Note: the PDK is modified. The flow below ran on ASAP7 with modified .lib files, in which the cells' delays, pin capacitances and power were randomly rescaled. The results are therefore not those of the original ASAP7. The other PDK files (.lef, .gds, wire RC) are unchanged.

File: src/rtl/pulse_stretcher_pkg.sv
// Shared types and width helpers for the pulse stretcher.
// Holds the FSM state encoding used by the top level.
package pulse_stretcher_pkg;

    typedef enum logic [1:0] {
        ST_IDLE = 2'd0,
        ST_HOLD = 2'd1,
        ST_GAP  = 2'd2
    } state_t;

    // Timer only has to hold values up to max(HIGH,LOW)-1; keep at least one bit.
    function automatic int timer_width(input int high_cycles, input int low_cycles);
        int m;
        m = (high_cycles > low_cycles) ? high_cycles : low_cycles;
        return (m <= 1) ? 1 : $clog2(m);
    endfunction

    function automatic int pend_width(input int pend_max);
        return (pend_max < 1) ? 1 : $clog2(pend_max + 1);
    endfunction

endpackage

File: src/rtl/pulse_stretcher_sat_counter.sv
// Up/down counter saturating at MAX; flags an increment that could not be stored.
// The drop flag is registered and lasts exactly one cycle per lost event.
module pulse_stretcher_sat_counter #(
    parameter int MAX = 3,
    parameter int W   = 2
) (
    input  logic         clk,
    input  logic         rst_n,
    input  logic         i_inc,
    input  logic         i_dec,
    output logic [W-1:0] o_count,
    output logic         o_drop
);

    localparam logic [W-1:0] MAX_V = W'(MAX);

    always_ff @(posedge clk or negedge rst_n) begin
        if (!rst_n) begin
            o_count <= '0;
            o_drop  <= 1'b0;
        end else begin
            o_drop <= 1'b0;
            if (i_inc && !i_dec) begin
                if (o_count == MAX_V) begin
                    o_drop <= 1'b1;
                end else begin
                    o_count <= o_count + W'(1);
                end
            end else if (i_dec && !i_inc) begin
                o_count <= o_count - W'(1);
            end
        end
    end

endmodule

File: src/rtl/pulse_stretcher.sv
// Stretches single-cycle events into HIGH windows of HIGH_CYCLES followed by a
// LOW gap of LOW_CYCLES; events arriving while busy are queued in a saturating counter.
module pulse_stretcher
    import pulse_stretcher_pkg::*;
#(
    parameter int HIGH_CYCLES = 4,
    parameter int LOW_CYCLES  = 2,
    parameter int PEND_MAX    = 3,
    localparam int PW         = pend_width(PEND_MAX)
) (
    input  logic          clk,
    input  logic          rst_n,
    input  logic          pulse_in,
    output logic          level_out,
    output logic          busy,
    output logic [PW-1:0] pending,
    output logic          overflow
);

    localparam int TW = timer_width(HIGH_CYCLES, LOW_CYCLES);
    localparam logic [TW-1:0] HI_LOAD = TW'(HIGH_CYCLES - 1);
    localparam logic [TW-1:0] LO_LOAD = TW'(LOW_CYCLES - 1);

    generate
        if (HIGH_CYCLES < 1 || LOW_CYCLES < 1 || PEND_MAX < 1) begin : g_bad_param
            $error("pulse_stretcher: HIGH_CYCLES, LOW_CYCLES and PEND_MAX must all be >= 1");
        end
    endgenerate

    state_t        r_state;
    logic [TW-1:0] r_timer;

    logic w_pend_nz;
    logic w_timer_done;
    logic w_inc;
    logic w_dec;

    assign w_pend_nz    = (pending != '0);
    assign w_timer_done = (r_timer == '0);

    // A queued event is taken at GAP exit, or in IDLE should one have arrived on
    // the very cycle the gap ended with an empty queue.
    assign w_dec = w_pend_nz && ((r_state == ST_IDLE) ||
                                 (r_state == ST_GAP && w_timer_done));
    assign w_inc = pulse_in && ((r_state == ST_HOLD) || (r_state == ST_GAP) ||
                                (r_state == ST_IDLE && w_pend_nz));

    pulse_stretcher_sat_counter #(
        .MAX (PEND_MAX),
        .W   (PW)
    ) u_pending (
        .clk     (clk),
        .rst_n   (rst_n),
        .i_inc   (w_inc),
        .i_dec   (w_dec),
        .o_count (pending),
        .o_drop  (overflow)
    );

    always_ff @(posedge clk or negedge rst_n) begin
        if (!rst_n) begin
            r_state   <= ST_IDLE;
            r_timer   <= '0;
            level_out <= 1'b0;
            busy      <= 1'b0;
        end else begin
            case (r_state)
                ST_IDLE: begin
                    if (pulse_in || w_pend_nz) begin
                        r_state   <= ST_HOLD;
                        r_timer   <= HI_LOAD;
                        level_out <= 1'b1;
                        busy      <= 1'b1;
                    end
                end
                ST_HOLD: begin
                    if (w_timer_done) begin
                        r_state   <= ST_GAP;
                        r_timer   <= LO_LOAD;
                        level_out <= 1'b0;
                    end else begin
                        r_timer <= r_timer - TW'(1);
                    end
                end
                ST_GAP: begin
                    if (!w_timer_done) begin
                        r_timer <= r_timer - TW'(1);
                    end else if (w_pend_nz) begin
                        r_state   <= ST_HOLD;
                        r_timer   <= HI_LOAD;
                        level_out <= 1'b1;
                    end else begin
                        r_state <= ST_IDLE;
                        busy    <= 1'b0;
                    end
                end
                default: begin
                    r_state   <= ST_IDLE;
                    r_timer   <= '0;
                    level_out <= 1'b0;
                    busy      <= 1'b0;
                end
            endcase
        end
    end

endmodule

File: config.mk
export PLATFORM = asap7
export DESIGN_NAME = pulse_stretcher
export DESIGN_NICKNAME = d
export VERILOG_FILES = /design/src/rtl/pulse_stretcher_pkg.sv /design/src/rtl/pulse_stretcher_sat_counter.sv /design/src/rtl/pulse_stretcher.sv
export SDC_FILE = /design/constraint.sdc
export NUM_CORES = 1
export LEC_CHECK = 0
export BUFFER_PORTS_ARGS = -buffer_cell BUFx2_ASAP7_75t_R
export CORE_ASPECT_RATIO = 0.9
export CORE_UTILIZATION = 39
export CORNER = WC
export CTS_CLUSTER_SIZE = 8
export DETAILED_ROUTE_END_ITERATION = 6
export REMOVE_ABC_BUFFERS = 1
export SETUP_SLACK_MARGIN = 20.0
export SLEW_MARGIN = 20
export SYNTH_ARGS = -nofsm -noshare
export SYNTH_HDL_FRONTEND = slang
export SYNTH_HIERARCHICAL = 1
export SYNTH_MINIMUM_KEEP_SIZE = 0
export SYNTH_SLANG_ARGS = --single-unit
export WC_NLDM_LIB_FILES = /design/modified/asap7sc7p5t_AO_RVT_SS_nldm_211120.lib /design/modified/asap7sc7p5t_INVBUF_RVT_SS_nldm_220122.lib /design/modified/asap7sc7p5t_OA_RVT_SS_nldm_211120.lib /design/modified/asap7sc7p5t_SIMPLE_RVT_SS_nldm_211120.lib /design/modified/asap7sc7p5t_SEQ_RVT_SS_nldm_220123.lib
File: constraint.sdc
# times in ps, capacitances in fF
create_clock -name clk -period 1324 [get_ports clk]
set_input_delay 132.4 -clock clk [delete_from_list [all_inputs] [get_ports clk]]
set_output_delay 132.4 -clock clk [all_outputs]
set_load 0.5 [all_outputs]
File: asap7_excerpts/config.mk
# Excerpt of asap7/config.mk
# The design's config.mk overrides what is set with ?=.
export DONT_USE_CELLS          = *x1p*_ASAP7* *xp*_ASAP7*
export DONT_USE_CELLS          += SDF* ICG*
export MIN_ROUTING_LAYER       ?= M2
export MIN_CLK_ROUTING_LAYER   ?= M4
export MAX_ROUTING_LAYER       ?= M7
File: asap7_excerpts/tech.lef
# Excerpt of asap7/lef/asap7_tech_1x_201209.lef
LAYER M1
  TYPE ROUTING ;
  DIRECTION VERTICAL ;
  PITCH 0.036 ;
  WIDTH 0.018 ;
END M1
LAYER M2
  TYPE ROUTING ;
  DIRECTION HORIZONTAL ;
  WIDTH 0.018 ;
  PITCH 0.045 0.036 ;
END M2
LAYER M3
  TYPE ROUTING ;
  DIRECTION VERTICAL ;
  PITCH 0.036 ;
  WIDTH 0.018 ;
END M3
LAYER M4
  TYPE ROUTING ;
  DIRECTION HORIZONTAL ;
  PITCH 0.048 ;
  WIDTH 0.024 ;
END M4
LAYER M5
  TYPE ROUTING ;
  DIRECTION VERTICAL ;
  PITCH 0.048 ;
  WIDTH 0.024 ;
END M5
LAYER M6
  TYPE ROUTING ;
  DIRECTION HORIZONTAL ;
  PITCH 0.064 ;
  WIDTH 0.032 ;
END M6
LAYER M7
  TYPE ROUTING ;
  DIRECTION VERTICAL ;
  PITCH 0.064 ;
  WIDTH 0.032 ;
  TYPE ROUTING ;
  DIRECTION VERTICAL ;
END M7
# Excerpt of asap7/lef/asap7sc7p5t_28_R_1x_220121a.lef
SITE asap7sc7p5t
  CLASS CORE ;
  SIZE 0.054 BY 0.270 ;
END asap7sc7p5t
File: asap7_excerpts/setRC.tcl
# Excerpt of asap7/setRC.tcl
# Resistance in kohm and capacitance in fF, per um of wire. Final timing uses extracted values instead.
set_layer_rc -layer M2 -resistance 4.62311E-02 -capacitance 1.84542E-01
set_layer_rc -layer M3 -resistance 3.63251E-02 -capacitance 1.53955E-01
set_layer_rc -layer M4 -resistance 2.03083E-02 -capacitance 1.89434E-01
set_layer_rc -layer M5 -resistance 1.93005E-02 -capacitance 1.71593E-01
set_layer_rc -layer M6 -resistance 1.18619E-02 -capacitance 1.76146E-01
set_layer_rc -layer M7 -resistance 1.25311E-02 -capacitance 1.47030E-01
set_wire_rc -signal -resistance 3.23151E-02 -capacitance 1.73323E-01
set_wire_rc -clock -resistance 5.13971E-02 -capacitance 1.44549E-01
File: asap7_excerpts/modified/cells.lib
/* modified .lib (not the original values) */
/* An excerpt, not the whole library; the values are the modified ones that the flow read. Cells:
   for some kinds of gate, the type with the most total area after synthesis. It also covers part of
   the worst setup path after layout. Delay tables are given for some arcs of that path, cut to the
   rows and columns near its slews and loads. Of an arc's conditions, only those that set its delay
   on the path are kept. Further tables are examples, with their first few index points only. Units
   and nominal conditions, the same in each file, are given once. Other cells, attributes and tables
   are omitted. */
/* /design/modified/asap7sc7p5t_AO_RVT_SS_nldm_211120.lib (modified) */
library (asap7sc7p5t_AO_RVT_SS_nldm_211120) {
  delay_model : table_lookup;
  capacitive_load_unit (1,ff);
  leakage_power_unit : "1pW";
  time_unit : "1ps";
  voltage_unit : "1V";
  nom_voltage : 0.63;
  lu_table_template (delay_template_7x7_x1) {
    variable_1 : input_net_transition;
    variable_2 : total_output_net_capacitance;
  }
  power_lut_template (power_template_7x7_x1) {
    variable_1 : input_transition_time;
    variable_2 : total_output_net_capacitance;
  }
  cell (AO211x2_ASAP7_75t_R) {
    area : 0.23328;
    pin (Y) {
      direction : output;
      function : "(A1 * A2) + (B) + (C)";
      max_capacitance : 92.16;
      timing () {
        related_pin : "B";
        timing_sense : positive_unate;
        timing_type : combinational;
        when : "(A1 * !A2 * !C)";
        cell_rise (delay_template_7x7_x1) {
          index_1 ("20, 40");
          index_2 ("1.44, 2.88");
          values ( \
            "54.4885, 62.8723", \
            "65.5448, 73.896" \
          );
        }
      }
    }
    pin (A1) {
      direction : input;
      capacitance : 0.818238;
      rise_capacitance : 0.809448;
      fall_capacitance : 0.818238;
    }
    pin (A2) {
      direction : input;
      capacitance : 0.770159;
      rise_capacitance : 0.765784;
      fall_capacitance : 0.770159;
    }
    pin (B) {
      direction : input;
      capacitance : 0.744962;
      rise_capacitance : 0.736728;
      fall_capacitance : 0.744962;
    }
    pin (C) {
      direction : input;
      capacitance : 0.783497;
      rise_capacitance : 0.783497;
      fall_capacitance : 0.781492;
    }
  }
  cell (AO21x1_ASAP7_75t_R) {
    area : 0.08748;
    leakage_power () {
      value : 2154.02;
    }
    pin (Y) {
      direction : output;
      function : "(A1 * A2) + (B)";
      max_capacitance : 46.08;
      internal_power () {
        related_pin : "B";
        when : "(!A1 * !A2)";
        rise_power (power_template_7x7_x1) {
          index_1 ("5, 10, 20");
          index_2 ("0.72, 1.44");
          values ( \
            "0.0701823, 0.0724846", \
            "0.0681493, 0.0705407", \
            "0.0644116, 0.0665275" \
          );
        }
      }
    }
    pin (A1) {
      direction : input;
      capacitance : 0.499071;
      rise_capacitance : 0.499071;
      fall_capacitance : 0.491848;
    }
    pin (A2) {
      direction : input;
      capacitance : 0.512404;
      rise_capacitance : 0.512174;
      fall_capacitance : 0.512404;
    }
    pin (B) {
      direction : input;
      capacitance : 0.513267;
      rise_capacitance : 0.509581;
      fall_capacitance : 0.513267;
    }
  }
}
/* /design/modified/asap7sc7p5t_INVBUF_RVT_SS_nldm_220122.lib (modified) */
library (asap7sc7p5t_INVBUF_RVT_SS_nldm_211120) {
  lu_table_template (delay_template_7x7_x1) {
    variable_1 : input_net_transition;
    variable_2 : total_output_net_capacitance;
  }
  cell (BUFx3_ASAP7_75t_R) {
    area : 0.08748;
    pin (Y) {
      direction : output;
      function : "A";
      max_capacitance : 92.16;
      timing () {
        related_pin : "A";
        timing_sense : positive_unate;
        timing_type : combinational;
        cell_fall (delay_template_7x7_x1) {
          index_1 ("20, 40, 80, 160");
          index_2 ("1.44, 2.88, 5.76");
          values ( \
            "43.3244, 48.2059, 56.3478", \
            "53.3364, 58.1808, 66.3533", \
            "68.5928, 73.9017, 82.4321", \
            "88.6018, 94.353, 103.702" \
          );
        }
      }
    }
    pin (A) {
      direction : input;
      capacitance : 0.564199;
      rise_capacitance : 0.56415;
      fall_capacitance : 0.564199;
    }
  }
  cell (BUFx6f_ASAP7_75t_R) {
    area : 0.1458;
    leakage_power () {
      value : 8769.45;
    }
    pin (Y) {
      direction : output;
      function : "A";
      max_capacitance : 184.32;
    }
    pin (A) {
      direction : input;
      capacitance : 1.07447;
      rise_capacitance : 1.07447;
      fall_capacitance : 1.0733;
    }
  }
  cell (CKINVDCx9p33_ASAP7_75t_R) {
    area : 0.40824;
    leakage_power () {
      value : 8663.4;
    }
    pin (Y) {
      direction : output;
      function : "!A";
      max_capacitance : 368.64;
    }
    pin (A) {
      direction : input;
      capacitance : 4.74641;
      rise_capacitance : 4.74302;
      fall_capacitance : 4.74641;
    }
  }
  cell (INVx2_ASAP7_75t_R) {
    area : 0.05832;
    pin (Y) {
      direction : output;
      function : "!A";
      max_capacitance : 92.16;
      timing () {
        related_pin : "A";
        timing_sense : negative_unate;
        timing_type : combinational;
        cell_rise (delay_template_7x7_x1) {
          index_1 ("20, 40, 80");
          index_2 ("2.88, 5.76");
          values ( \
            "34.1241, 50.4569", \
            "45.8355, 63.6495", \
            "61.3374, 86.4216" \
          );
        }
      }
    }
    pin (A) {
      direction : input;
      capacitance : 0.909675;
      rise_capacitance : 0.909675;
      fall_capacitance : 0.908273;
    }
  }
}
/* /design/modified/asap7sc7p5t_OA_RVT_SS_nldm_211120.lib (modified) */
library (asap7sc7p5t_OA_RVT_SS_nldm_211120) {
  lu_table_template (delay_template_7x7_x1) {
    variable_1 : input_net_transition;
    variable_2 : total_output_net_capacitance;
  }
  cell (OA211x2_ASAP7_75t_R) {
    area : 0.11664;
    leakage_power () {
      value : 3614;
    }
    pin (Y) {
      direction : output;
      function : "(A1 * B * C) + (A2 * B * C)";
      max_capacitance : 92.16;
    }
    pin (A1) {
      direction : input;
      capacitance : 0.416317;
      rise_capacitance : 0.41405;
      fall_capacitance : 0.416317;
    }
    pin (A2) {
      direction : input;
      capacitance : 0.442891;
      rise_capacitance : 0.442891;
      fall_capacitance : 0.442477;
    }
    pin (B) {
      direction : input;
      capacitance : 0.335747;
      rise_capacitance : 0.335747;
      fall_capacitance : 0.33114;
    }
    pin (C) {
      direction : input;
      capacitance : 0.345144;
      rise_capacitance : 0.345144;
      fall_capacitance : 0.338807;
    }
  }
  cell (OA21x2_ASAP7_75t_R) {
    area : 0.10206;
    pin (Y) {
      direction : output;
      function : "(A1 * B) + (A2 * B)";
      max_capacitance : 92.16;
      timing () {
        related_pin : "B";
        timing_sense : positive_unate;
        timing_type : combinational;
        when : "(A1 * !A2)";
        cell_fall (delay_template_7x7_x1) {
          index_1 ("10, 20, 40, 80");
          index_2 ("1.44, 2.88");
          values ( \
            "51.6874, 60.3912", \
            "58.938, 67.6505", \
            "72.3975, 81.1927", \
            "92.2055, 101.532" \
          );
        }
      }
    }
    pin (A1) {
      direction : input;
      capacitance : 0.471965;
      rise_capacitance : 0.467665;
      fall_capacitance : 0.471965;
    }
    pin (A2) {
      direction : input;
      capacitance : 0.49949;
      rise_capacitance : 0.49949;
      fall_capacitance : 0.498773;
    }
    pin (B) {
      direction : input;
      capacitance : 0.489079;
      rise_capacitance : 0.489079;
      fall_capacitance : 0.483503;
    }
  }
}
/* /design/modified/asap7sc7p5t_SIMPLE_RVT_SS_nldm_211120.lib (modified) */
library (asap7sc7p5t_SIMPLE_RVT_SS_nldm_211120) {
  lu_table_template (delay_template_7x7_x1) {
    variable_1 : input_net_transition;
    variable_2 : total_output_net_capacitance;
  }
  power_lut_template (power_template_7x7_x1) {
    variable_1 : input_transition_time;
    variable_2 : total_output_net_capacitance;
  }
  cell (AND2x2_ASAP7_75t_R) {
    area : 0.08748;
    leakage_power () {
      value : 2710.15;
    }
    pin (Y) {
      direction : output;
      function : "(A * B)";
      max_capacitance : 92.16;
    }
    pin (A) {
      direction : input;
      capacitance : 0.416171;
      rise_capacitance : 0.416171;
      fall_capacitance : 0.406553;
    }
    pin (B) {
      direction : input;
      capacitance : 0.456061;
      rise_capacitance : 0.455596;
      fall_capacitance : 0.456061;
    }
  }
  cell (AND4x2_ASAP7_75t_R) {
    area : 0.11664;
    pin (Y) {
      direction : output;
      function : "(A * B * C * D)";
      max_capacitance : 92.16;
      timing () {
        related_pin : "D";
        timing_sense : positive_unate;
        timing_type : combinational;
        cell_rise (delay_template_7x7_x1) {
          index_1 ("40, 80");
          index_2 ("1.44, 2.88, 5.76");
          values ( \
            "63.4154, 71.4175, 84.4271", \
            "69.7926, 77.9148, 90.9354" \
          );
        }
      }
    }
    pin (A) {
      direction : input;
      capacitance : 0.513284;
      rise_capacitance : 0.512903;
      fall_capacitance : 0.513284;
    }
    pin (B) {
      direction : input;
      capacitance : 0.474435;
      rise_capacitance : 0.474435;
      fall_capacitance : 0.465566;
    }
    pin (C) {
      direction : input;
      capacitance : 0.47106;
      rise_capacitance : 0.47106;
      fall_capacitance : 0.461348;
    }
    pin (D) {
      direction : input;
      capacitance : 0.487496;
      rise_capacitance : 0.487496;
      fall_capacitance : 0.47668;
    }
  }
  cell (MAJx2_ASAP7_75t_R) {
    area : 0.13122;
    leakage_power () {
      value : 2098.71;
    }
    pin (Y) {
      direction : output;
      function : "(A * B) + (A * C) + (B * C)";
      max_capacitance : 92.16;
      timing () {
        related_pin : "A";
        timing_sense : positive_unate;
        timing_type : combinational;
        cell_rise (delay_template_7x7_x1) {
          index_1 ("5, 10");
          index_2 ("1.44, 2.88");
          values ( \
            "41.5401, 49.2553", \
            "43.5384, 51.2321" \
          );
        }
      }
    }
    pin (A) {
      direction : input;
      capacitance : 0.46138;
      rise_capacitance : 0.461143;
      fall_capacitance : 0.46138;
    }
    pin (B) {
      direction : input;
      capacitance : 0.868371;
      rise_capacitance : 0.861399;
      fall_capacitance : 0.868371;
    }
    pin (C) {
      direction : input;
      capacitance : 0.732575;
      rise_capacitance : 0.732575;
      fall_capacitance : 0.731159;
    }
  }
  cell (NAND2x1_ASAP7_75t_R) {
    area : 0.08748;
    leakage_power () {
      value : 907.711;
    }
    pin (Y) {
      direction : output;
      function : "(!A) + (!B)";
      max_capacitance : 46.08;
      timing () {
        related_pin : "A";
        timing_sense : negative_unate;
        timing_type : combinational;
        cell_rise (delay_template_7x7_x1) {
          index_1 ("5, 10, 20");
          index_2 ("0.72, 1.44, 2.88");
          values ( \
            "30.6453, 40.3625, 59.3874", \
            "34.0114, 43.8121, 62.916", \
            "41.2541, 50.9952, 70.0998" \
          );
        }
      }
    }
    pin (A) {
      direction : input;
      capacitance : 0.684425;
      rise_capacitance : 0.684425;
      fall_capacitance : 0.660391;
    }
    pin (B) {
      direction : input;
      capacitance : 0.684089;
      rise_capacitance : 0.68402;
      fall_capacitance : 0.684089;
    }
  }
  cell (OR3x1_ASAP7_75t_R) {
    area : 0.08748;
    leakage_power () {
      value : 949.375;
    }
    pin (Y) {
      direction : output;
      function : "(A) + (B) + (C)";
      max_capacitance : 46.08;
      timing () {
        related_pin : "A";
        timing_sense : positive_unate;
        timing_type : combinational;
        cell_rise (delay_template_7x7_x1) {
          index_1 ("5, 10");
          index_2 ("0.72, 1.44");
          values ( \
            "20.7909, 26.0579", \
            "22.6757, 27.9687" \
          );
        }
      }
      internal_power () {
        related_pin : "C";
        rise_power (power_template_7x7_x1) {
          index_1 ("5, 10");
          index_2 ("0.72, 1.44");
          values ( \
            "0.0645734, 0.0668895", \
            "0.0632827, 0.0655995" \
          );
        }
      }
    }
    pin (A) {
      direction : input;
      capacitance : 0.395409;
      rise_capacitance : 0.395409;
      fall_capacitance : 0.394876;
    }
    pin (B) {
      direction : input;
      capacitance : 0.36785;
      rise_capacitance : 0.363102;
      fall_capacitance : 0.36785;
    }
    pin (C) {
      direction : input;
      capacitance : 0.368225;
      rise_capacitance : 0.361793;
      fall_capacitance : 0.368225;
    }
  }
  cell (TIEHIx1_ASAP7_75t_R) {
    area : 0.04374;
    leakage_power () {
      value : 1.33165;
    }
    pin (H) {
      direction : output;
      function : "1";
    }
  }
  cell (XOR2x2_ASAP7_75t_R) {
    area : 0.16038;
    leakage_power () {
      value : 2830.72;
    }
    pin (Y) {
      direction : output;
      function : "(A * !B) + (!A * B)";
      max_capacitance : 92.16;
      timing () {
        related_pin : "A";
        timing_sense : positive_unate;
        timing_type : combinational;
        when : "!B";
        cell_rise (delay_template_7x7_x1) {
          index_1 ("5, 10, 20");
          index_2 ("1.44, 2.88");
          values ( \
            "44.7073, 52.9707", \
            "46.6786, 54.9244", \
            "50.0745, 58.32" \
          );
        }
      }
    }
    pin (A) {
      direction : input;
      capacitance : 0.754057;
      rise_capacitance : 0.697321;
      fall_capacitance : 0.754057;
    }
    pin (B) {
      direction : input;
      capacitance : 0.802029;
      rise_capacitance : 0.802029;
      fall_capacitance : 0.794905;
    }
  }
}
/* /design/modified/asap7sc7p5t_SEQ_RVT_SS_nldm_220123.lib (modified) */
library (asap7sc7p5t_SEQ_RVT_SS_nldm_220123) {
  lu_table_template (delay_template_7x7) {
    variable_1 : input_net_transition;
    variable_2 : total_output_net_capacitance;
  }
  power_lut_template (passive_power_template_7x1) {
    variable_1 : input_transition_time;
  }
  cell (DFFASRHQNx1_ASAP7_75t_R) {
    area : 0.37908;
    leakage_power () {
      value : 5606.15;
    }
    pin (QN) {
      direction : output;
      function : "IQN";
      max_capacitance : 46.08;
      timing () {
        related_pin : "CLK";
        timing_sense : non_unate;
        timing_type : rising_edge;
        cell_fall (delay_template_7x7) {
          index_1 ("10, 20, 40");
          index_2 ("1.44, 2.88");
          values ( \
            "187.681, 216.787", \
            "195.221, 224.338", \
            "209.375, 238.511" \
          );
        }
      }
    }
    pin (CLK) {
      direction : input;
      capacitance : 0.433982;
      rise_capacitance : 0.433982;
      fall_capacitance : 0.433396;
      internal_power () {
        when : "(!D * !RESETN * !SETN * !QN)";
        rise_power (passive_power_template_7x1) {
          index_1 ("5, 10");
          values ( \
            "0.229249, 0.227552" \
          );
        }
      }
    }
    pin (D) {
      direction : input;
      capacitance : 0.527811;
      rise_capacitance : 0.527811;
      fall_capacitance : 0.521693;
    }
    pin (RESETN) {
      direction : input;
      capacitance : 0.704025;
      rise_capacitance : 0.704025;
      fall_capacitance : 0.701066;
    }
    pin (SETN) {
      direction : input;
      capacitance : 1.02641;
      rise_capacitance : 1.02641;
      fall_capacitance : 1.0259;
    }
    ff (IQN,IQNN) {
      clear : "!SETN";
      clocked_on : "CLK";
      next_state : "!D";
      preset : "!RESETN";
    }
  }
}
# results with the modified .lib
# Word level (Yosys, flattened, before mapping)
# Index checks and enable logic that the tools add are counted.
[word_totals]
inputBits = 3
latchBits = 0
out_inout_bits = 5
elab_cells = 64
mem_count = 0
ram_bits = 0
regBits = 9
rom_bits = 0
[op_classes]
eq_ne = 10
div_mod_pow = 0
add_sub_neg = 3
n_bitwise = 1
n_mul = 0
muxes = 23
n_reduce_logical = 21
n_shift = 0
n_lt_le_gt_ge = 0
[op_table]
columns = ["cell", "n"]
rows = [
  ["2-bit two-way mux", 10],
  ["2-bit one-hot mux with 3 select lines", 2],
  ["2-bit != test, second input constant", 5],
  ["1-bit two-way mux", 9],
  ["4-bit AND reduction", 2],
  ["1-bit logical AND", 6],
  ["1-bit one-hot mux with 3 select lines", 2],
  ["2-bit equality test, second input constant", 2],
  ["2-bit zero test", 2],
  ["1-bit logical OR", 4],
  ["2-bit AND reduction", 2],
  ["2-bit nonzero test", 2],
  ["2-bit by 1-bit subtractor with 2-bit output, second input constant", 2],
  ["3-bit != test, second input constant", 1],
  ["3-bit AND reduction", 1],
  ["2-bit by 1-bit adder with 2-bit output, second input constant", 1],
  ["2-bit by 1-bit equality test with 1-bit output, second input constant", 1],
  ["1-bit zero test", 2],
  ["2-bit by 1-bit != test with 1-bit output, second input constant", 1],
  ["1-bit inverter", 1],
]

# Depth between registers and ports, before layout
[logic_depth]
word_depth = 8
depth_mapped = 7
ltp_nobuf = 6

# Modules after synthesis
# The synthesis kept the hierarchy.
[modules_own_cells]
columns = ["module", "area_each_um2", "instances", "cells_each", "seq_area_each_um2"]
rows = [
  ["pulse_stretcher", 6.153, 1, 46, 2.274],
  ["pulse_stretcher_sat_counter", 2.799, 1, 19, 1.137],
]

# Worst setup path before layout
# OpenSTA, ideal clock, no wires.
[synth_path]
kind = "register to register"
startpoint = "register r_state[1]"
endpoint = "register u_pending.o_count[1]"
synth_period_minus_slack_ps = 775.7
setup_time_ps = 76.1
slack_ps = 548.3
required_ps = 1247.9
n_path_buf = 3
stages_incl_launch_ff = 7
arrival_ps = 699.5
path_cell_list = "DFFASRHQNx1 > BUFx3 > OA211x2 > BUFx2 > BUFx4f > OAI21x1 > AO211x2"
[synth_between]
elab_chain_len = 8
elab_cells_between_ends = 18
classes_between = "3 x eq/ne; 1 x mux; 14 x reduce/logical"
[synth_lines]
columns = ["element", "line", "source"]
rows = [
  ["start, declared", "pulse_stretcher.sv:30", "state_t r_state;"],
  ["start signal, assigned", "pulse_stretcher.sv:62", "r_state <= ST_IDLE;"],
  ["start signal, assigned", "pulse_stretcher.sv:70", "r_state <= ST_HOLD;"],
  ["start signal, assigned", "pulse_stretcher.sv:78", "r_state <= ST_GAP;"],
  ["2-bit equality test", "pulse_stretcher.sv:44", "(r_state == ST_GAP && w_timer_done));"],
  ["1-bit logical AND", "pulse_stretcher.sv:44", ""],
  ["1-bit logical OR (*)", "pulse_stretcher.sv:43", "assign w_dec = w_pend_nz && ((r_state == ST_IDLE) ||"],
  ["1-bit logical AND (*)", "pulse_stretcher.sv:43", ""],
  ["named net w_dec", "pulse_stretcher.sv:36", "logic w_dec;"],
  ["1-bit zero test", "pulse_stretcher_sat_counter.sv:23", "if (i_inc && !i_dec) begin"],
  ["1-bit logical AND", "pulse_stretcher_sat_counter.sv:23", ""],
  ["2-bit != test (no line) / 2-bit nonzero test (equally long branches)", "-", ""],
  ["2-bit AND reduction (no line)", "-", ""],
  ["end signal, assigned", "pulse_stretcher_sat_counter.sv:27", "o_count <= o_count + W'(1);"],
  ["end signal, assigned", "pulse_stretcher_sat_counter.sv:30", "o_count <= o_count - W'(1);"],
  ["end, declared", "pulse_stretcher_sat_counter.sv:11", "output logic [W-1:0] o_count,"],
]
# Mark *: on every way through the listed nets, which the timed path passes. The rest lies on a longest branch.
# A chain may end at the register's enable or synchronous reset.

# Worst setup path in the final report
[layout_path]
startpoint = "register r_state[0]"
endpoint = "register u_pending.o_count[1]"
[layout_between]
elab_chain_len = 8
elab_cells_between_ends = 18
classes_between = "3 x eq/ne; 1 x mux; 14 x reduce/logical"
[layout_lines]
columns = ["element", "line", "source"]
rows = [
  ["2-bit by 1-bit equality test with 1-bit output, or another cell as far along", "pulse_stretcher.sv:45", "assign w_inc = pulse_in && ((r_state == ST_HOLD) || (r_state == ST_GAP) ||"],
  ["1-bit logical OR / 1-bit logical AND (equally long branches)", "pulse_stretcher.sv:45, pulse_stretcher.sv:46", ""],
  ["1-bit logical OR (*)", "pulse_stretcher.sv:45", ""],
  ["1-bit logical AND (*)", "pulse_stretcher.sv:45", ""],
  ["named net w_inc", "pulse_stretcher.sv:35", "logic w_inc;"],
  ["1-bit zero test", "pulse_stretcher_sat_counter.sv:29", "end else if (i_dec && !i_inc) begin"],
  ["1-bit logical AND", "pulse_stretcher_sat_counter.sv:29", ""],
  ["2-bit nonzero test (no line)", "-", ""],
  ["2-bit AND reduction (no line)", "-", ""],
]
# Marked as above.

# The excerpt's cells in the synthesized netlist
[synth_cells_by_type]
columns = ["cell_type", "n", "total_area_um2"]
rows = [
  ["DFFASRHQNx1", 9, 3.412],
  ["AO21x1", 7, 0.612],
  ["OR3x1", 5, 0.437],
  ["CKINVDCx9p33", 1, 0.408],
  ["NAND2x1", 4, 0.350],
  ["OA211x2", 3, 0.350],
  ["OA21x2", 3, 0.306],
  ["BUFx6f", 2, 0.292],
  ["AO211x2", 1, 0.233],
  ["INVx2", 4, 0.233],
  ["AND2x2", 2, 0.175],
  ["XOR2x2", 1, 0.160],
  ["MAJx2", 1, 0.131],
  ["AND4x2", 1, 0.117],
  ["BUFx3", 1, 0.087],
  ["TIEHIx1", 2, 0.087],
  ["other types (12)", 18, 1.560],
  ["total", 65, 8.952],
]

# Slew, load and delay along the final worst setup path
# Extracted parasitics: loads include the wires, and delays are computed at the effective capacitance, not at the whole load.
[layout_launch]
kind = "register to register"
launch_clk_at_ps = 84.9
[layout_arcs]
columns = ["cell_type", "pins", "edges", "input_wire_delay_ps", "input_slew_ps", "fanout", "load_cap_fF", "arc_delay_ps", "out_arrival_ps"]
rows = [
  ["DFFASRHQNx1", "CLK -> QN", "rise -> fall", 0.0, 38.2, 4, 2.56, 230.7, 315.6],
  ["BUFx3", "A -> Y", "fall -> fall", 0.2, 117.4, 5, 3.13, 84.1, 399.9],
  ["BUFx3", "A -> Y", "fall -> fall", 0.3, 32.4, 4, 2.84, 54.1, 454.3],
  ["OA21x2", "A1 -> Y", "fall -> fall", 0.3, 25.1, 1, 0.56, 73.4, 528.0],
  ["OA21x2", "B -> Y", "fall -> fall", 0.0, 30.2, 2, 1.92, 68.6, 596.6],
  ["INVx2", "A -> Y", "fall -> rise", 0.2, 41.0, 6, 4.25, 54.7, 651.5],
  ["AND4x2", "D -> Y", "rise -> rise", 0.3, 70.0, 1, 0.78, 64.5, 716.3],
  ["AO211x2", "B -> Y", "rise -> rise", 0.1, 27.2, 1, 0.57, 53.4, 769.7],
]
[layout_path_end]
arrival_ps = 769.8
required_ps = 1357.3
slack_ps = 587.6

# results with the modified .lib
==> PnR_summary.wiki <==
{| class="wikitable"
! Metric !! Value
|-
| Status || complete, no violations
|-
| Die outline area || 46.1 sq um
|-
| Post-detailed-routing wire length || 131 um
|-
| Resize count post-CTS || 0
|-
| Max-capacitance violation count || 0
|-
| Max_slew headroom || 0.417
|-
| Vias/cell || 5.24
|-
| Via count of the first global-routing pass || 530
|-
| Clock tree skew after final layout || 5.30 ps
|-
| Synth Instances || 65
|-
| Number of buffers on the longest clock path || 2
|-
| Total number of placement rows || 16
|-
| Total negative setup slack || 0 ps
|-
| Placeable core area || 21.7 sq um
|-
| Input/output buffers || 7
|-
| Global routing usage summed across all routing layers || 0.0399
|-
| Post-layout worst setup margin || 588 ps
|-
| Number of nets in the final layout || 85
|-
| Cell taking the most area after synthesis || DFFASRHQNx1_ASAP7_75t_R
|-
| Top area cells in the synthesized netlist || DFFASRHQNx1_ASAP7_75t_R 38%, AO21x1_ASAP7_75t_R 6.8%, OR3x1_ASAP7_75t_R 4.9%
|-
| Placed insts || 106
|-
| Clock insertion delay at the later pin of the skew report || 85 ps
|-
| CTS tree || built
|-
| Highest attainable clock frequency || 1.36 GHz
|-
| Post-detailed-route DRC marker count || 0
|-
| Peak supply drop || 1.29 mV
|-
| Data required time of the critical path || 1357 ps
|-
| Die span in y || 6.55 um
|-
| Overall overflow remaining after global route || 0
|-
| Clock-pin slew reported for the worst setup and hold paths after clock tree synthesis || 39 ps
|-
| Minimum clock period after layout || 736 ps
|-
| Series of cell instances along the critical path || BUFx3 > BUFx3 > OA21x2 > OA21x2 > INVx2 > AND4x2 > AO211x2
|-
| Crit Path Category || flip-flop to flip-flop
|-
| Least-Margin Pin Slew || 187 ps
|-
| Worst endpoint data arrival time || 770 ps
|-
| I/O Pins || 8
|-
| Category of the worst setup path capture point || flip-flop
|-
| Power density over the cells || 3980 mW/mm^2
|-
| Buffer count from post-CTS setup fixing || 0
|-
| Pre-CTS setup slack || 571 ps
|-
| Clk root buf || BUFx2_ASAP7_75t_R
|-
| Top FF cell, synth || DFFASRHQNx1_ASAP7_75t_R
|-
| First-pass GRT wire length || 227 um
|-
| Synthesized cell area || 8.95 sq um
|-
| Number of max-slew violations in the final report || 0
|-
| Yosys top cell area share || 0.381
|-
| Synth cell count leaders || 9 x DFFASRHQNx1_ASAP7_75t_R, 7 x AO21x1_ASAP7_75t_R, 5 x INVx1_ASAP7_75t_R, 5 x OR3x1_ASAP7_75t_R
|-
| Placed cell area || 10.1 sq um
|-
| TritonRoute pass-1 iters || 2
|-
| Post-synthesis cell type count || 28
|-
| Synthesized area per cell || 0.138 sq um
|-
| Yosys synthesis warning count || 33
|-
| Width of the die || 7.05 um
|-
| Number of setup violations in the final report || 0
|-
| #FFs+latches synth || 9
|-
| TritonCTS Buffers || 3
|-
| Hold Vio Cnt, Final || 0
|-
| Cell area after layout || 10.7 sq um
|-
| Standard cell with the maximum stage delay on the critical path || DFFASRHQNx1_ASAP7_75t_R
|-
| Area Growth Syn to Fin || 19.1%
|-
| Static Leakage || 0.125 uW
|-
| Largest net degree at the start of global routing || 15
|-
| Type of element launching the critical path || flip-flop
|-
| Worst hold slack across all endpoints || 33.8 ps
|-
| Post-synthesis async set-or-reset flop share || 1.00
|-
| Critical path fanouts, max || 6
|-
| ANT nets after route || 0
|-
| Worst hold path type || input port to asynchronous set/reset pin
|-
| RD Place Congestion || 0.472
|-
| Fraction of final layout cells with drive strength greater than 1 || 0.432
|-
| Total via count after detailed routing || 592
|-
| Peak per-stage delay on the critical path || 231 ps
|-
| Area of combinational cells with multiple inputs || 3.88 sq um
|-
| Setup repair after global routing missed its margin || false
|-
| Sequential Area || 3.41 sq um
|-
| Post-route clock period utilization || 0.556
|-
| Finished Layout Cells || 113
|-
| Htree depth || 1
|-
| Wirelength per Cell || 1.16 um
|-
| Most common cell in the synthesized netlist || DFFASRHQNx1_ASAP7_75t_R
|-
| Number of fill cells in the layout || 130
|-
| Seq/Total Area, Yosys || 0.381
|-
| ANT cells || 0
|-
| Initial Util || 0.413
|-
| Clock tree sinks || 9
|-
| Placed wire-length estimate || 93.3 um
|-
| Initial DRC Count || 16
|}
stage by stage:
stage               total power (uW)   util
finish                          42.4  0.491
floorplan                       33.4      -
detailed placement              37.2  0.468
global placement                37.2  0.468
global route                    44.5  0.491
CTS                             41.7  0.483
registers in the layout, summed over array words and instances (netlist names):
| register | count |
|---|---|
| r_state | 2 |
| busy | 1 |
| u_pending/o_drop | 1 |
| level_out | 1 |
| r_timer | 2 |
| u_pending/o_count | 2 |
path summary, 6_finish.rpt:
path | from | to | slack, ps | depth (start not counted)
setup / recovery | r_state[0] | u_pending/o_count[1] | 588 | 7
hold / removal | rst_n | u_pending/o_drop | 34 | 2
setup reg to reg | r_state[0] | u_pending/o_count[1] | 588 | 7
hold reg to reg | level_out | level_out | 204 | 2
max in group asynchronous | rst_n | r_state[0] | 1243 | 2
min in group clk | pulse_in | busy | 157 | 4
cell usage in the layout, fill, tap and decap left out:
| cell type | Yosys | final |
|---|---|---|
| AND2x2_ASAP7_75t_R | 2 | 2 |
| AND3x1_ASAP7_75t_R | 1 | 1 |
| AND4x2_ASAP7_75t_R | 1 | 1 |
| AO211x2_ASAP7_75t_R | 1 | 1 |
| AO21x1_ASAP7_75t_R | 7 | 7 |
| AO22x2_ASAP7_75t_R | 1 | 1 |
| AO32x1_ASAP7_75t_R | 1 | 1 |
| AOI21x1_ASAP7_75t_R | 2 | 2 |
| BUFx2_ASAP7_75t_R | 2 | 11 |
| BUFx3_ASAP7_75t_R | 1 | 3 |
| CKINVDCx9p33_ASAP7_75t_R | 1 | 1 |
| DFFASRHQNx1_ASAP7_75t_R | 9 | 9 |
| INVx1_ASAP7_75t_R | 5 | 6 |
| INVx2_ASAP7_75t_R | 4 | 4 |
| INVx3_ASAP7_75t_R | 1 | 1 |
| MAJx2_ASAP7_75t_R | 1 | 1 |
| NAND2x1_ASAP7_75t_R | 4 | 4 |
| OA211x2_ASAP7_75t_R | 3 | 3 |
| OA21x2_ASAP7_75t_R | 3 | 3 |
| OAI21x1_ASAP7_75t_R | 1 | 1 |
| OR2x2_ASAP7_75t_R | 1 | 1 |
| OR3x1_ASAP7_75t_R | 5 | 5 |
| OR4x1_ASAP7_75t_R | 1 | 1 |
| OR4x2_ASAP7_75t_R | 1 | 1 |
| TIEHIx1_ASAP7_75t_R | 2 | 9 |
| XOR2x2_ASAP7_75t_R | 1 | 1 |
per-layer routing:
layer / share of wire / track usage / routed length [um] / vias up
M3: 0.44 / 0.0624 / 57 / 32
M6: 0 / 0 / 0 / 0
M5: 0.031 / 0.0253 / 4 / 0
M2: 0.44 / 0.0937 / 57 / 319
M7: 0 / 0 / 0 / -
M4: 0.084 / 0.0182 / 11 / 4
M1: - / - / - / 237
worst max-delay path: cells and delay by family, from the launching register on:
family	cells	cell delay, ps
and+or+nand+nor	1	64
DFF	1	231
buffers and inverters	3	193
AOI/OAI and AO/OA	3	195
timing repair:
item | 4_1_cts | 5_1_grt
hold buffers | 1 | 0
endpoints found under the setup margin | 0 | 0
hold endpoints to repair | 9 | 0
layout make-up:
| type | instances | area share |
|---|---|---|
| clock buffer | 3 | 0.0205 |
| clock inverter | 1 | 0.00410 |
| inverter | 11 | 0.0876 |
| multi-input combinational | 37 | 0.364 |
| sequential | 9 | 0.320 |
| tap | 32 | 0.0876 |
| tie | 9 | 0.0369 |
| timing repair buffer | 11 | 0.0793 |
power by group:
| group | internal [uW] | total [uW] | switching (uW) |
|---|---|---|---|
| clock | 2.31 | 4.46 | 2.15 |
| sequential | 11.9 | 14.5 | 2.57 |
| combinational | 13.5 | 23.5 | 9.82 |
| total | 27.8 | 42.4 | 14.5 |
logic make-up (layout without fill, tap and decap cells):
group | Yosys count | count (layout) | share of synthesized area
compound gates | 19 | 19 | 0.236
buf+inv | 17 | 26 | 0.176
simple gates | 16 | 16 | 0.164
flops | 9 | 9 | 0.381
other cells | 2 | 9 | 0.00977
fa+ha+maj | 1 | 1 | 0.0147
xor+xnor | 1 | 1 | 0.0179
Power figures use the tool's default switching activity.
